**config.mk**
```make
export PLATFORM = ihp-sg13g2
export DESIGN_NAME = i2s_rx_master_flat
export DESIGN_NICKNAME = d
export VERILOG_FILES = /design/src/rtl/i2s_rx_master_if.sv /design/src/rtl/i2s_rx_master.sv /design/src/flat_wrapper.sv
export SDC_FILE = /design/constraint.sdc
export NUM_CORES = 1
export LEC_CHECK = 0
export BUFFER_PORTS_ARGS = -buffer_cell sg13g2_buf_2
export CORE_AREA = 24 24 122 125
export DETAILED_ROUTE_END_ITERATION = 8
export DIE_AREA = 0 0 146 149
export PLACE_DENSITY = 0.72
export SLEW_MARGIN = 15
export SYNTH_ARGS = -nofsm -noshare
export SYNTH_HDL_FRONTEND = slang
export SYNTH_SLANG_ARGS = --single-unit
```
**constraint.sdc**
```tcl
create_clock -name clk_in -period 1.33 [get_ports clk_in]
set_input_delay 0.133 -clock clk_in [delete_from_list [all_inputs] [get_ports clk_in]]
set_output_delay 0.133 -clock clk_in [all_outputs]
set_load 0.02 [all_outputs]
```
**src/rtl/i2s_rx_master_if.sv**
```systemverilog
// i2s_rx_master_if: microphone pins plus the sample valid/ready stream of the I2S receiver.
// The master modport is the receiver side; the slave modport is the mic/consumer side.
interface i2s_rx_master_if #(
    parameter int unsigned DATA_W = 24
) ();
    logic              sck_o;
    logic              ws_o;
    logic              sd_i;
    logic [DATA_W-1:0] sample_o;
    logic              sample_right_o;
    logic              sample_valid_o;
    logic              sample_ready_i;
    logic              overrun_o;

    modport master (
        output sck_o,
        output ws_o,
        input  sd_i,
        output sample_o,
        output sample_right_o,
        output sample_valid_o,
        input  sample_ready_i,
        output overrun_o
    );

    modport slave (
        input  sck_o,
        input  ws_o,
        output sd_i,
        input  sample_o,
        input  sample_right_o,
        input  sample_valid_o,
        output sample_ready_i,
        input  overrun_o
    );
endinterface

```
**src/rtl/i2s_rx_master.sv**
```systemverilog
// i2s_rx_master: I2S master receiver. Generates SCK (clk_in/2) and WS from a 7-bit frame
// counter, deserialises sd_i MSB-first from slots 1..DATA_W of each half-frame and presents
// the word on a valid/ready output register with a sticky overrun flag.
// Optional macro I2S_RX_STEREO_EN: emit right words too (default: left words only).
module i2s_rx_master #(
    parameter int unsigned DATA_W = 24
) (
    input  logic            clk_in,
    input  logic            reset,
    i2s_rx_master_if.master bus
);
    localparam logic [4:0] LastSlot = 5'(DATA_W);

    logic [6:0]        r_cnt;
    logic [6:0]        w_cnt_nxt;
    logic              r_sck;
    logic              r_ws;
    // Only DATA_W-1 bits are stored; the last bit comes straight from sd_i at completion.
    logic [DATA_W-2:0] r_shift;
    logic [DATA_W-1:0] w_word;
    logic [DATA_W-1:0] r_sample;
    logic              r_valid;
    logic              r_overrun;
    logic [4:0]        w_slot;
    logic              w_capture;
    logic              w_done;
    logic              w_offer;
    logic              w_free;
    logic              w_xfer;

    // Slot decode, capture/completion strobes and output-register handshake terms
    always_comb begin
        w_cnt_nxt = r_cnt + 7'd1;
        w_slot    = r_cnt[5:1];
        w_capture = r_cnt[0] && (w_slot != 5'd0) && (w_slot <= LastSlot);
        w_done    = r_cnt[0] && (w_slot == LastSlot);
        w_word    = {r_shift, bus.sd_i};
        w_free    = !r_valid || bus.sample_ready_i;
        w_xfer    = r_valid && bus.sample_ready_i;
    end

`ifdef I2S_RX_STEREO_EN
    logic r_right;

    assign w_offer = w_done;

    // Channel tag follows the half-frame in which the word completed
    always_ff @(posedge clk_in or posedge reset) begin
        if (reset) begin
            r_right <= 1'b0;
        end else if (w_offer && w_free) begin
            r_right <= r_cnt[6];
        end
    end

    assign bus.sample_right_o = r_right;
`else
    // Right half-frames are still clocked and shifted but never offered
    assign w_offer            = w_done && !r_cnt[6];
    assign bus.sample_right_o = 1'b0;
`endif

    // Frame counter; SCK and WS registered from the next count so they equal cnt[0]/cnt[6]
    always_ff @(posedge clk_in or posedge reset) begin
        if (reset) begin
            r_cnt <= 7'd0;
            r_sck <= 1'b0;
            r_ws  <= 1'b0;
        end else begin
            r_cnt <= w_cnt_nxt;
            r_sck <= w_cnt_nxt[0];
            r_ws  <= w_cnt_nxt[6];
        end
    end

    // Shift sd_i in MSB-first during the data slots
    always_ff @(posedge clk_in or posedge reset) begin
        if (reset) begin
            r_shift <= '0;
        end else if (w_capture) begin
            r_shift <= w_word[DATA_W-2:0];
        end
    end

    // Output register: load when free, otherwise drop the new word and flag overrun
    always_ff @(posedge clk_in or posedge reset) begin
        if (reset) begin
            r_sample  <= '0;
            r_valid   <= 1'b0;
            r_overrun <= 1'b0;
        end else begin
            if (w_offer && w_free) begin
                r_sample <= w_word;
                r_valid  <= 1'b1;
            end else if (w_xfer) begin
                r_valid <= 1'b0;
            end
            if (w_offer && !w_free) begin
                r_overrun <= 1'b1;
            end
        end
    end

    assign bus.sck_o          = r_sck;
    assign bus.ws_o           = r_ws;
    assign bus.sample_o       = r_sample;
    assign bus.sample_valid_o = r_valid;
    assign bus.overrun_o      = r_overrun;

endmodule

```
**src/flat_wrapper.sv**
```systemverilog
// flat-port wrapper written by rule: the top's interface ports become plain ports
module i2s_rx_master_flat 
#(
    parameter int unsigned DATA_W = 24
)
  (clk_in, reset, bus_sck_o, bus_ws_o, bus_sd_i, bus_sample_o, bus_sample_right_o, bus_sample_valid_o, bus_sample_ready_i, bus_overrun_o);
  i2s_rx_master_if #(.DATA_W(DATA_W)) bus_i ();
  input  logic clk_in;
  input  logic reset;
  output wire logic [$bits(bus_i.sck_o)-1:0] bus_sck_o;
  output wire logic [$bits(bus_i.ws_o)-1:0] bus_ws_o;
  input wire logic [$bits(bus_i.sd_i)-1:0] bus_sd_i;
  output wire logic [$bits(bus_i.sample_o)-1:0] bus_sample_o;
  output wire logic [$bits(bus_i.sample_right_o)-1:0] bus_sample_right_o;
  output wire logic [$bits(bus_i.sample_valid_o)-1:0] bus_sample_valid_o;
  input wire logic [$bits(bus_i.sample_ready_i)-1:0] bus_sample_ready_i;
  output wire logic [$bits(bus_i.overrun_o)-1:0] bus_overrun_o;
  assign bus_sck_o = bus_i.sck_o;
  assign bus_ws_o = bus_i.ws_o;
  assign bus_i.sd_i = bus_sd_i;
  assign bus_sample_o = bus_i.sample_o;
  assign bus_sample_right_o = bus_i.sample_right_o;
  assign bus_sample_valid_o = bus_i.sample_valid_o;
  assign bus_i.sample_ready_i = bus_sample_ready_i;
  assign bus_overrun_o = bus_i.overrun_o;
  i2s_rx_master #(.DATA_W(DATA_W)) u_core (.clk_in(clk_in), .reset(reset), .bus(bus_i));
endmodule
```
==> results of run 1 <==
-- cells in the final DEF (no fill, tap or decap), drive strengths merged, types with 2 or more instances in the layout --
master,count
xnor2,3
dfrbpq,56
xor2,3
nand2,26
buf,76
a221oi,23
nor2,28
inv,26
nor2b,2
mux2,24
o21ai,24
-- synthesized netlist by cell type (all sizes together) --
cell     n
dfrbpq  56
nor2    28
inv     26
nand2   26
mux2    24
o21ai   24
a221oi  23
buf     16
xnor2    3
xor2     3
nor2b    2
a21o     1
a21oi    1
nand2b   1
nand3    1
nand4    1
nor3     1
nor4     1
or2      1
or3      1
tielo    1
-- routing by layer --
layer	vias up	part of all wire, %
Metal1	1001	-
Metal2	861	54
Metal3	26	44
Metal4	0	1.8
Metal5	-	0
-- power groups by stage --
stage          registers (mW)  logic [mW]  clock network, mW
2_1_floorplan            2.30      0.0217                  0
3_3_place_gp             2.29      0.0402                  0
3_5_place_dp             2.29      0.0411                  0
4_1_cts                  2.26      0.0418              0.601
5_1_grt                  2.26      0.0462              0.656
6_report                 2.26      0.0408              0.585
-- critical path, stage by stage (launching register included) --
cell	delay (ns)
dfrbpq_1	0.23
or3_1	0.20
nand2_1	0.16
buf_1	0.20
o21ai_1	0.10
a221oi_1	0.17
-- timing repair --
item                                    CTS  global route
setup buffers                             0             4
resized for setup                         0             1
endpoints found under the setup margin    0            24
-- sequential cells by signal, indices dropped and copies added (netlist names) --
signal / cells
u_core.r_cnt: 7
u_core.bus.sample_valid_o: 1
u_core.bus.sample_o: 24
u_core.bus.overrun_o: 1
u_core.r_shift: 23
-- logic make-up after synthesis --
family,share of synthesized area [%]
xor gates and xnor gates,1.85
and+or+nand+nor,10.6
buffers and inverters,7.53
other,0.154
AOI/OAI and AO/OA,12.2
DFF,58.4
muxes,9.27
-- per-stage QoR --
step / hold slack, ns / total power [mW]
floorplan: 0.256 / 2.32
global placement: 0.280 / 2.33
detailed placement: 0.284 / 2.33
CTS: 0.0865 / 2.90
global route: 0.0780 / 2.96
finish: 0.100 / 2.89
-- final timing paths --
| path | endpoint | slack [ns] | cells after the start |
|---|---|---|---|
| hold reg to reg | u_core.bus.overrun_o | 0.29 | 1 |
| hold / removal | u_core.r_shift[0] | 0.10 | 3 |
| setup reg to reg | u_core.r_shift[2] | 0.10 | 5 |
| setup / recovery | u_core.r_shift[2] | 0.10 | 5 |
| min in group asynchronous | u_core.bus.sample_o[5] | 0.23 | 2 |
| max in group asynchronous | u_core.r_shift[17] | 0.48 | 5 |
-- final cells by class --
| type | instances | area share [%] |
|---|---|---|
| inverters | 26 | 2.69 |
| clock buffers | 9 | 2.48 |
| tie cells | 1 | 0.138 |
| multi-input cells | 142 | 30.3 |
| repair buffers | 67 | 12.3 |
| flip-flops and latches | 56 | 52.1 |
==> run_summary.xml, run 1 <==
<?xml version="1.0" encoding="UTF-8"?>
<metrics>
  <group name="run_status">
    <metric name="status" unit="">complete, no violations</metric>
  </group>
  <group name="power">
    <metric name="net-switching-power" unit="mW">0.365</metric>
    <metric name="power-per-cell-area" unit="nW/µm²">548</metric>
    <metric name="power.internal" unit="mW">2.52</metric>
    <metric name="power.share.switching" unit="%">12.6</metric>
    <metric name="vdd_ir_drop_max" unit="V">0.00454</metric>
    <metric name="comb_power_share" unit="%">1.4</metric>
    <metric name="clock_power_share" unit="%">20.3</metric>
    <metric name="cellLeakagePower" unit="nW">300</metric>
    <metric name="seq_power_share" unit="%">78.3</metric>
  </group>
  <group name="sta">
    <metric name="maxSlewViolCount" unit="">0</metric>
    <metric name="rsz_0062_raised_after_global_routing" unit="">false</metric>
    <metric name="finalHoldViolations" unit="">0</metric>
    <metric name="fin_ws" unit="ns">0.102</metric>
    <metric name="min_period" unit="ns">1.23</metric>
    <metric name="fanout_violations" unit="">0</metric>
    <metric name="layout_worst_path_cycle_share" unit="%">92.3</metric>
    <metric name="max-slew-margin-rel" unit="%">83.7</metric>
    <metric name="setup-violations-final" unit="">0</metric>
    <metric name="achievable-frequency" unit="MHz">815</metric>
    <metric name="setup_tns" unit="ns">0</metric>
    <metric name="timing.clock.skew" unit="ns">0.00445</metric>
    <metric name="worst_pin_slew" unit="ns">0.410</metric>
  </group>
  <group name="detailed_routing">
    <metric name="routed_wire_per_std_cell" unit="µm">25.6</metric>
    <metric name="route.detailed.drc" unit="">0</metric>
    <metric name="first_iteration_detailed_routing_drc_count" unit="">118</metric>
    <metric name="dr_total_vias" unit="">1888</metric>
    <metric name="route.antenna.remaining_nets" unit="">0</metric>
    <metric name="wl_metal2" unit="µm">4180</metric>
    <metric name="wl_metal3" unit="µm">3400</metric>
    <metric name="viasPerCell" unit="">6.27</metric>
    <metric name="drt_first_pass_iters" unit="">4</metric>
    <metric name="metal4WireLength" unit="µm">136</metric>
    <metric name="route.final.wire_length" unit="µm">7710</metric>
  </group>
  <group name="place">
    <metric name="dpl_cell_area" unit="µm²">5090</metric>
    <metric name="detailedPlace.worstSlack" unit="ns">0.0567</metric>
    <metric name="dpl.hpwl" unit="µm">5910</metric>
    <metric name="port_buffers" unit="">31</metric>
    <metric name="globalplace.congestion" unit="">0.488</metric>
    <metric name="place_inst" unit="">288</metric>
  </group>
  <group name="global_routing">
    <metric name="grt_antenna_before_repair" unit="">0</metric>
    <metric name="groute.layer.metal3.usage" unit="%">7.56</metric>
    <metric name="grt_use_metal2" unit="%">13.6</metric>
    <metric name="grt_remaining_overflow" unit="">0</metric>
    <metric name="metal4_usage" unit="%">0</metric>
    <metric name="global_route.usage.total" unit="%">5.09</metric>
    <metric name="grt_pass1_wl" unit="µm">12400</metric>
    <metric name="grt-busiest-layer" unit="">Metal2</metric>
    <metric name="grt_pass1_vias" unit="">1970</metric>
    <metric name="largest_net_degree_at_the_start_of_global_routing" unit="">9</metric>
  </group>
  <group name="hold_path">
    <metric name="hold_start" unit="">bus_sd_i</metric>
    <metric name="hold_class" unit="">in -&gt; reg</metric>
  </group>
  <group name="yosys">
    <metric name="postSynthAreaPerCell" unit="µm²">19.5</metric>
    <metric name="synthesis.instances" unit="">241</metric>
    <metric name="synthDistinctLibCells" unit="">24</metric>
    <metric name="synth_seq_cells" unit="">56</metric>
    <metric name="seq_area_frac_synth" unit="%">58.4</metric>
    <metric name="post-synth-top-area-fraction" unit="%">58.4</metric>
    <metric name="synth.top_cells.by_area" unit="">dfrbpq_1, mux2_1, a221oi_1, o21ai_1, nor2_1</metric>
    <metric name="synth_nets" unit="">245</metric>
    <metric name="synth_area_leader_cell" unit="">dfrbpq_1</metric>
    <metric name="yosysWarningCount" unit="">1</metric>
    <metric name="synthesis.area" unit="µm²">4700</metric>
  </group>
  <group name="final_layout">
    <metric name="postLayoutCoreUtil" unit="%">54.8</metric>
    <metric name="nFillCells" unit="">529</metric>
    <metric name="post-route-cell-area" unit="µm²">5270</metric>
    <metric name="final-seq-area" unit="µm²">2740</metric>
    <metric name="insertedDiodeCount" unit="">0</metric>
    <metric name="area_growth_syn_to_layout" unit="%">12.2</metric>
    <metric name="final_nets" unit="">307</metric>
    <metric name="layout.cells.non_filler" unit="">301</metric>
    <metric name="area_of_the_multi_input_gates" unit="µm²">1600</metric>
    <metric name="post_route_cells_drive_above_1_share" unit="%">17.6</metric>
  </group>
  <group name="clocking">
    <metric name="clockRootBuffer" unit="">buf_4</metric>
    <metric name="clk_transition_reported_paths" unit="ns">0.05</metric>
    <metric name="h_tree_depth" unit="">3</metric>
    <metric name="clkLatencyLatePin" unit="ns">0.23</metric>
    <metric name="max-clock-path-buffers" unit="">2</metric>
    <metric name="numClockSinks" unit="">56</metric>
    <metric name="cts_made_buffers" unit="">9</metric>
    <metric name="holdBufCountCts" unit="">0</metric>
    <metric name="cts_tree" unit="">built</metric>
  </group>
  <group name="floorplanning">
    <metric name="dieWidth" unit="µm">146</metric>
    <metric name="floorplan.die_area" unit="µm²">21800</metric>
    <metric name="chipHeight" unit="µm">149</metric>
    <metric name="rows" unit="">26</metric>
    <metric name="design.core.area" unit="µm²">9620</metric>
    <metric name="well_tap_count" unit="">0</metric>
    <metric name="initial_core_util" unit="%">48.8</metric>
    <metric name="floorplan.io_pins" unit="">33</metric>
  </group>
  <group name="setup_path">
    <metric name="endpoint_kind" unit="">register</metric>
    <metric name="worst_ep_arrival_time" unit="ns">1.30</metric>
    <metric name="worstPathMaxFanout" unit="">7</metric>
    <metric name="setup.worst_path.start" unit="">u_core.r_cnt[1]</metric>
    <metric name="worst_ep_required_time" unit="ns">1.41</metric>
    <metric name="crit_path_start_kind" unit="">register</metric>
    <metric name="setup.worst_path.class" unit="">reg -&gt; reg</metric>
    <metric name="rr_startpoint" unit="">u_core.r_cnt[1]</metric>
  </group>
  <group name="job">
    <metric name="timing.max_cap.violations" unit="">0</metric>
  </group>
</metrics>
Note: power is estimated with default switching activity, not from simulation.
==> run 2: changes to the inputs <==
--- a/config.mk
+++ b/config.mk
@@ -5,11 +5,11 @@
 export SDC_FILE = /design/constraint.sdc
 export NUM_CORES = 1
 export LEC_CHECK = 0
-export BUFFER_PORTS_ARGS = -buffer_cell sg13g2_buf_2
 export CORE_AREA = 24 24 122 125
 export DETAILED_ROUTE_END_ITERATION = 8
 export DIE_AREA = 0 0 146 149
-export PLACE_DENSITY = 0.72
+export DONT_BUFFER_PORTS = 1
+export PLACE_DENSITY = 0.68
 export SLEW_MARGIN = 15
 export SYNTH_ARGS = -nofsm -noshare
 export SYNTH_HDL_FRONTEND = slang
==> run 2 against run 1 <==
Non-clock buffer count fell by 36. Core utilization fell by 4.0 points. Worst setup slack improved by 0.015 ns. Clock power is 2% lower. Cell count fell by 12%. Die area unchanged. Combinational power is 8.3% lower. Via count is 9.2% lower. Sequential share of layout area rose by 4.1 points. Register-to-register slack better by 0.02 ns. Total power shrank 0.48%. Critical path depth up 1.
==> run_summary.xml, run 2 (synthesis results as in run 1) <==
<?xml version="1.0" encoding="UTF-8"?>
<metrics>
  <group name="final_layout">
    <metric name="mostFrequentLayoutCell" unit="">dfrbpq_1</metric>
    <metric name="post-route-cell-area" unit="µm²">4880</metric>
    <metric name="postLayoutCoreUtil" unit="%">50.8</metric>
    <metric name="insertedDiodeCount" unit="">0</metric>
    <metric name="nFillCells" unit="">523</metric>
    <metric name="post_route_cells_drive_above_1_share" unit="%">6.04</metric>
    <metric name="final_nets" unit="">271</metric>
    <metric name="area_growth_syn_to_layout" unit="%">3.98</metric>
    <metric name="largest_register_ffs" unit="">24</metric>
    <metric name="mostFrequentLayoutCells" unit="">dfrbpq_1, nor2_1, inv_1, nand2_1, buf_1</metric>
  </group>
  <group name="global_routing">
    <metric name="grt_remaining_overflow" unit="">0</metric>
    <metric name="grt_antenna_before_repair" unit="">0</metric>
    <metric name="grt_pass1_vias" unit="">1786</metric>
    <metric name="largest_net_degree_at_the_start_of_global_routing" unit="">9</metric>
    <metric name="grt_pass1_wl" unit="µm">11600</metric>
    <metric name="global_route.usage.total" unit="%">4.83</metric>
  </group>
  <group name="floorplanning">
    <metric name="floorplan.io_pins" unit="">33</metric>
    <metric name="rows" unit="">26</metric>
    <metric name="chipHeight" unit="µm">149</metric>
    <metric name="well_tap_count" unit="">0</metric>
    <metric name="dieWidth" unit="µm">146</metric>
    <metric name="initial_core_util" unit="%">48.8</metric>
    <metric name="floorplan.die_area" unit="µm²">21800</metric>
    <metric name="design.core.area" unit="µm²">9620</metric>
  </group>
  <group name="hold_path">
    <metric name="hold_start" unit="">bus_sd_i</metric>
    <metric name="worstHoldEndpoint" unit="">u_core.r_shift[0]</metric>
    <metric name="hold_class" unit="">in -&gt; reg</metric>
    <metric name="worst_hold_path.num_cells" unit="">2</metric>
  </group>
  <group name="sta">
    <metric name="maxSlewViolCount" unit="">0</metric>
    <metric name="timing.clock.skew" unit="ns">0.00324</metric>
    <metric name="finalHoldWorstSlack" unit="ns">0.0477</metric>
    <metric name="max-slew-margin-rel" unit="%">86.3</metric>
    <metric name="worst_pin_slew" unit="ns">0.343</metric>
    <metric name="finalHoldViolations" unit="">0</metric>
    <metric name="min_period" unit="ns">1.21</metric>
    <metric name="achievable-frequency" unit="MHz">825</metric>
    <metric name="setup-violations-final" unit="">0</metric>
    <metric name="layout_worst_path_cycle_share" unit="%">91.1</metric>
    <metric name="setup_tns" unit="ns">0</metric>
    <metric name="fanout_violations" unit="">0</metric>
    <metric name="rsz_0062_raised_after_global_routing" unit="">false</metric>
  </group>
  <group name="clocking">
    <metric name="cts_made_buffers" unit="">9</metric>
    <metric name="h_tree_depth" unit="">3</metric>
    <metric name="max-clock-path-buffers" unit="">2</metric>
    <metric name="cts_resized" unit="">0</metric>
    <metric name="clkLatencyLatePin" unit="ns">0.24</metric>
    <metric name="cts_tree" unit="">built</metric>
    <metric name="clockRootBuffer" unit="">buf_4</metric>
    <metric name="numClockSinks" unit="">56</metric>
    <metric name="clk_transition_reported_paths" unit="ns">0.05</metric>
    <metric name="cts.repair_timing.setup_buffer_count" unit="">0</metric>
    <metric name="holdBufCountCts" unit="">0</metric>
  </group>
  <group name="detailed_routing">
    <metric name="viasPerCell" unit="">6.47</metric>
    <metric name="first_iteration_detailed_routing_drc_count" unit="">108</metric>
    <metric name="drt_first_pass_iters" unit="">4</metric>
    <metric name="route.final.wire_length" unit="µm">7320</metric>
    <metric name="route.antenna.remaining_nets" unit="">0</metric>
    <metric name="dr_total_vias" unit="">1714</metric>
    <metric name="route.detailed.drc" unit="">0</metric>
    <metric name="routed_wire_per_std_cell" unit="µm">27.6</metric>
  </group>
  <group name="setup_path">
    <metric name="slack_of_the_worst_reg_to_reg_path" unit="ns">0.12</metric>
    <metric name="endpoint_kind" unit="">register</metric>
    <metric name="worst_ep_arrival_time" unit="ns">1.30</metric>
    <metric name="worst_ep_required_time" unit="ns">1.42</metric>
    <metric name="worst_path_most_repeated_cell" unit="">buf_1</metric>
    <metric name="rr_worst_depth" unit="">6</metric>
    <metric name="worst_path_max_delay_cell" unit="">dfrbpq_1</metric>
    <metric name="crit_path_start_kind" unit="">register</metric>
    <metric name="worstPathMaxFanout" unit="">6</metric>
    <metric name="setup.worst_path.class" unit="">reg -&gt; reg</metric>
    <metric name="critical_path.max_stage_delay" unit="ns">0.22</metric>
    <metric name="critical_path.cell_chain" unit="">or3_1, o21ai_1, nor2_1, buf_1, buf_1, a221oi_1</metric>
    <metric name="rr_startpoint" unit="">u_core.r_cnt[1]</metric>
    <metric name="setup.worst_path.start" unit="">u_core.r_cnt[1]</metric>
    <metric name="crit-reg2reg-capture" unit="">u_core.r_shift[7]</metric>
  </group>
  <group name="place">
    <metric name="dpl_cell_area" unit="µm²">4740</metric>
    <metric name="port_buffers" unit="">0</metric>
    <metric name="dpl.hpwl" unit="µm">5490</metric>
    <metric name="globalplace.congestion" unit="">0.487</metric>
  </group>
  <group name="power">
    <metric name="cellLeakagePower" unit="nW">322</metric>
    <metric name="power-per-cell-area" unit="nW/µm²">588</metric>
    <metric name="vdd_ir_drop_max" unit="V">0.00395</metric>
    <metric name="finalPower" unit="mW">2.87</metric>
  </group>
  <group name="job">
    <metric name="timing.max_cap.violations" unit="">0</metric>
  </group>
  <group name="run_status">
    <metric name="status" unit="">complete, no violations</metric>
  </group>
</metrics>
run 2: worst max-delay path, delay by kind of cell, from the launching register on:
kind | cells | cell delay, ns
simple gates | 2 | 0.29
buf+inv | 2 | 0.29
compound gates | 2 | 0.27
flops | 1 | 0.22
run 2: layer usage:
layer	wire, µm	GRT usage (%)	up-vias
Metal5	0	0	-
Metal4	133	0.0646	0
Metal3	3170	7.33	31
Metal2	4020	12.6	761
Metal1	-	-	922
run 2: final cells by class:
| type | count | area [µm²] | share of cell area (%) |
|---|---|---|---|
| sequential | 56 | 2740 | 56.2 |
| multi-input combinational | 142 | 1590 | 32.6 |
| timing repair buffer | 31 | 269 | 5.50 |
| inverter | 26 | 142 | 2.90 |
| clock buffer | 9 | 131 | 2.67 |
| tie | 1 | 7.26 | 0.149 |
run 2: worst max-delay path by stage:
stage	end	slack, ns	depth (start not counted)
finish	u_core.r_shift[7]	0.12	6
global route	u_core.r_shift[22]	0.008	6
CTS	u_core.bus.sample_o[5]	0.10	5
detailed placement	u_core.bus.sample_o[3]	0.12	5
global placement	u_core.r_shift[22]	0.16	6
floorplan	u_core.bus.overrun_o	0.008	1
run 2: metrics by stage:
step                cells  setup WS [ns]
floorplan             241        0.00774
global placement      255          0.161
detailed placement    255          0.117
CTS                   264          0.102
global route          265        0.00829
finish                265          0.118
run 2: report_power, final:
group	switching, mW	internal, mW	total, mW
combinational	0.0261	0.0112	0.0374
sequential	0.00177	2.26	2.26
clock	0.324	0.249	0.574
==> run 3: changes to the inputs <==
--- a/config.mk
+++ b/config.mk
@@ -5,11 +5,13 @@
 export SDC_FILE = /design/constraint.sdc
 export NUM_CORES = 1
 export LEC_CHECK = 0
-export CORE_AREA = 24 24 122 125
+export CELL_PAD_IN_SITES_DETAIL_PLACEMENT = 0
+export CELL_PAD_IN_SITES_GLOBAL_PLACEMENT = 1
+export CORE_AREA = 24 24 128 131
 export DETAILED_ROUTE_END_ITERATION = 8
-export DIE_AREA = 0 0 146 149
+export DIE_AREA = 0 0 152 155
 export DONT_BUFFER_PORTS = 1
-export PLACE_DENSITY = 0.68
+export PLACE_DENSITY = 0.73
 export SLEW_MARGIN = 15
 export SYNTH_ARGS = -nofsm -noshare
 export SYNTH_HDL_FRONTEND = slang
==> run 3 against run 2 <==
Core utilization is 4.5 points lower. Die area up 8.3%. Worst hold slack got worse by 0.017 ns. First-iteration DRC count grew 6.5%. Non-clock buffer count rose by 3. Critical path depth unchanged. Clock skew rose by 0.00094 ns. Sequential power is essentially flat. Cell area increased by 0.15%. Combinational power down 3%. Wire length increased by 1.0%. Largest power group unchanged.
==> run_summary.xml, run 3 (synthesis results as in run 1) <==
<?xml version="1.0" encoding="UTF-8"?>
<metrics>
  <group name="floorplanning">
    <metric name="chipHeight" unit="µm">155</metric>
    <metric name="initial_core_util" unit="%">44.4</metric>
    <metric name="rows" unit="">27</metric>
    <metric name="floorplan.die_area" unit="µm²">23600</metric>
    <metric name="design.core.area" unit="µm²">10600</metric>
    <metric name="dieWidth" unit="µm">152</metric>
    <metric name="floorplan.io_pins" unit="">33</metric>
    <metric name="well_tap_count" unit="">0</metric>
  </group>
  <group name="clocking">
    <metric name="numClockSinks" unit="">56</metric>
    <metric name="cts.repair_timing.setup_buffer_count" unit="">0</metric>
    <metric name="h_tree_depth" unit="">3</metric>
    <metric name="cts_made_buffers" unit="">9</metric>
    <metric name="cts_resized" unit="">0</metric>
    <metric name="cts_tree" unit="">built</metric>
    <metric name="holdBufCountCts" unit="">0</metric>
    <metric name="clockRootBuffer" unit="">buf_4</metric>
    <metric name="max-clock-path-buffers" unit="">2</metric>
    <metric name="clk_transition_reported_paths" unit="ns">0.05</metric>
    <metric name="clkLatencyLatePin" unit="ns">0.24</metric>
  </group>
  <group name="sta">
    <metric name="setup-violations-final" unit="">0</metric>
    <metric name="layout_worst_path_cycle_share" unit="%">92.0</metric>
    <metric name="timing.clock.skew" unit="ns">0.00418</metric>
    <metric name="achievable-frequency" unit="MHz">817</metric>
    <metric name="fanout_violations" unit="">0</metric>
    <metric name="rsz_0062_raised_after_global_routing" unit="">false</metric>
    <metric name="worst_pin_slew" unit="ns">0.241</metric>
    <metric name="finalHoldViolations" unit="">0</metric>
    <metric name="setup_tns" unit="ns">0</metric>
    <metric name="max-slew-margin-rel" unit="%">90.4</metric>
    <metric name="min_period" unit="ns">1.22</metric>
    <metric name="maxSlewViolCount" unit="">0</metric>
    <metric name="finalHoldWorstSlack" unit="ns">0.0306</metric>
  </group>
  <group name="setup_path">
    <metric name="worst_ep_required_time" unit="ns">1.45</metric>
    <metric name="setup.worst_path.start" unit="">u_core.r_cnt[1]</metric>
    <metric name="rr_startpoint" unit="">u_core.r_cnt[1]</metric>
    <metric name="rr_worst_depth" unit="">6</metric>
    <metric name="crit-reg2reg-capture" unit="">u_core.bus.sample_o[1]</metric>
    <metric name="endpoint_kind" unit="">register</metric>
    <metric name="worstPathMaxFanout" unit="">8</metric>
    <metric name="worst_ep_arrival_time" unit="ns">1.34</metric>
    <metric name="setup.worst_path.class" unit="">reg -&gt; reg</metric>
    <metric name="slack_of_the_worst_reg_to_reg_path" unit="ns">0.11</metric>
    <metric name="crit_path_start_kind" unit="">register</metric>
  </group>
  <group name="place">
    <metric name="port_buffers" unit="">0</metric>
    <metric name="dpl.hpwl" unit="µm">5540</metric>
    <metric name="globalplace.congestion" unit="">0.483</metric>
  </group>
  <group name="final_layout">
    <metric name="post_route_cells_drive_above_1_share" unit="%">7.09</metric>
    <metric name="area_growth_syn_to_layout" unit="%">4.13</metric>
    <metric name="area_of_the_multi_input_gates" unit="µm²">1590</metric>
    <metric name="nFillCells" unit="">598</metric>
    <metric name="final-seq-area" unit="µm²">2740</metric>
    <metric name="final_nets" unit="">274</metric>
    <metric name="largest_register_ffs" unit="">24</metric>
    <metric name="mostFrequentLayoutCell" unit="">dfrbpq_1</metric>
    <metric name="mostFrequentLayoutCells" unit="">dfrbpq_1, nor2_1, inv_1, nand2_1, buf_1</metric>
    <metric name="insertedDiodeCount" unit="">0</metric>
  </group>
  <group name="detailed_routing">
    <metric name="viasPerCell" unit="">6.39</metric>
    <metric name="route.detailed.drc" unit="">0</metric>
    <metric name="first_iteration_detailed_routing_drc_count" unit="">115</metric>
    <metric name="route.antenna.remaining_nets" unit="">0</metric>
    <metric name="routed_wire_per_std_cell" unit="µm">27.6</metric>
    <metric name="dr_total_vias" unit="">1713</metric>
    <metric name="drt_first_pass_iters" unit="">4</metric>
    <metric name="route.final.wire_length" unit="µm">7400</metric>
  </group>
  <group name="run_status">
    <metric name="status" unit="">complete, no violations</metric>
  </group>
  <group name="global_routing">
    <metric name="grt_antenna_before_repair" unit="">0</metric>
    <metric name="global_route.usage.total" unit="%">4.57</metric>
    <metric name="grt_pass1_wl" unit="µm">12100</metric>
    <metric name="largest_net_degree_at_the_start_of_global_routing" unit="">9</metric>
    <metric name="grt_pass1_vias" unit="">1896</metric>
    <metric name="grt_remaining_overflow" unit="">0</metric>
  </group>
  <group name="power">
    <metric name="finalPower" unit="mW">2.89</metric>
    <metric name="cellLeakagePower" unit="nW">380</metric>
    <metric name="vdd_ir_drop_max" unit="V">0.00389</metric>
    <metric name="power-per-cell-area" unit="nW/µm²">591</metric>
  </group>
  <group name="hold_path">
    <metric name="worst_hold_path.num_cells" unit="">2</metric>
    <metric name="hold_class" unit="">in -&gt; reg</metric>
    <metric name="worstHoldEndpoint" unit="">u_core.r_shift[0]</metric>
    <metric name="hold_start" unit="">bus_sd_i</metric>
  </group>
  <group name="job">
    <metric name="timing.max_cap.violations" unit="">0</metric>
  </group>
</metrics>
-- run 3: cell count changes in the layout (fill, tap and decap cells not counted) --
cell	previous run	this run
buf_4	11	10
buf_2	2	7
buf_8	1	0
-- run 3: how the worst max path moves through the flow --
stage                              to  slack [ns]
2_1_floorplan    u_core.bus.overrun_o       0.008
3_3_place_gp   u_core.bus.sample_o[7]        0.13
3_5_place_dp   u_core.bus.sample_o[2]        0.11
4_1_cts        u_core.bus.sample_o[1]        0.09
5_1_grt            u_core.r_shift[16]       0.002
6_report       u_core.bus.sample_o[1]        0.11
-- run 3: report_power, final --
group          internal (mW)  switching [mW]  total [mW]
registers               2.26         0.00159        2.26
clock network          0.250           0.346       0.596
logic                 0.0106          0.0255      0.0361
total                   2.52           0.373        2.89
-- run 3: per-layer routing --
layer	share of wire [%]	up-vias	wire, µm	track usage [%]
Metal4	0.78	0	58	0
Metal5	0	-	0	0
Metal1	-	921	-	-
Metal3	47	13	3450	7.45
Metal2	53	779	3890	11.3
-- run 3: critical path, cell delays in order (launching register included) --
cell      delay (ns)
dfrbpq_1        0.23
or3_1           0.20
nor4_2          0.19
nand2b_2        0.07
buf_4           0.11
buf_2           0.15
mux2_1          0.15
-- run 3: stage by stage --
stage          utilization [%]  instances  cell area (µm²)  worst slack (ns)
6_report                  46.2        268             4890             0.106
5_1_grt                   46.2        268             4890           0.00172
3_3_place_gp              44.8        258             4740             0.130
3_5_place_dp              44.8        258             4740             0.112
4_1_cts                   46.1        267             4880            0.0919
2_1_floorplan                -        241             4700           0.00774
-- run 3: final cells by class --
| type | count | share of cell area [%] |
|---|---|---|
| Clock buffer | 9 | 2.67 |
| Inverter | 26 | 2.89 |
| Multi-Input combinational cell | 142 | 32.6 |
| Tie cell | 1 | 0.148 |
| Timing Repair Buffer | 34 | 5.64 |
| Sequential cell | 56 | 56.1 |
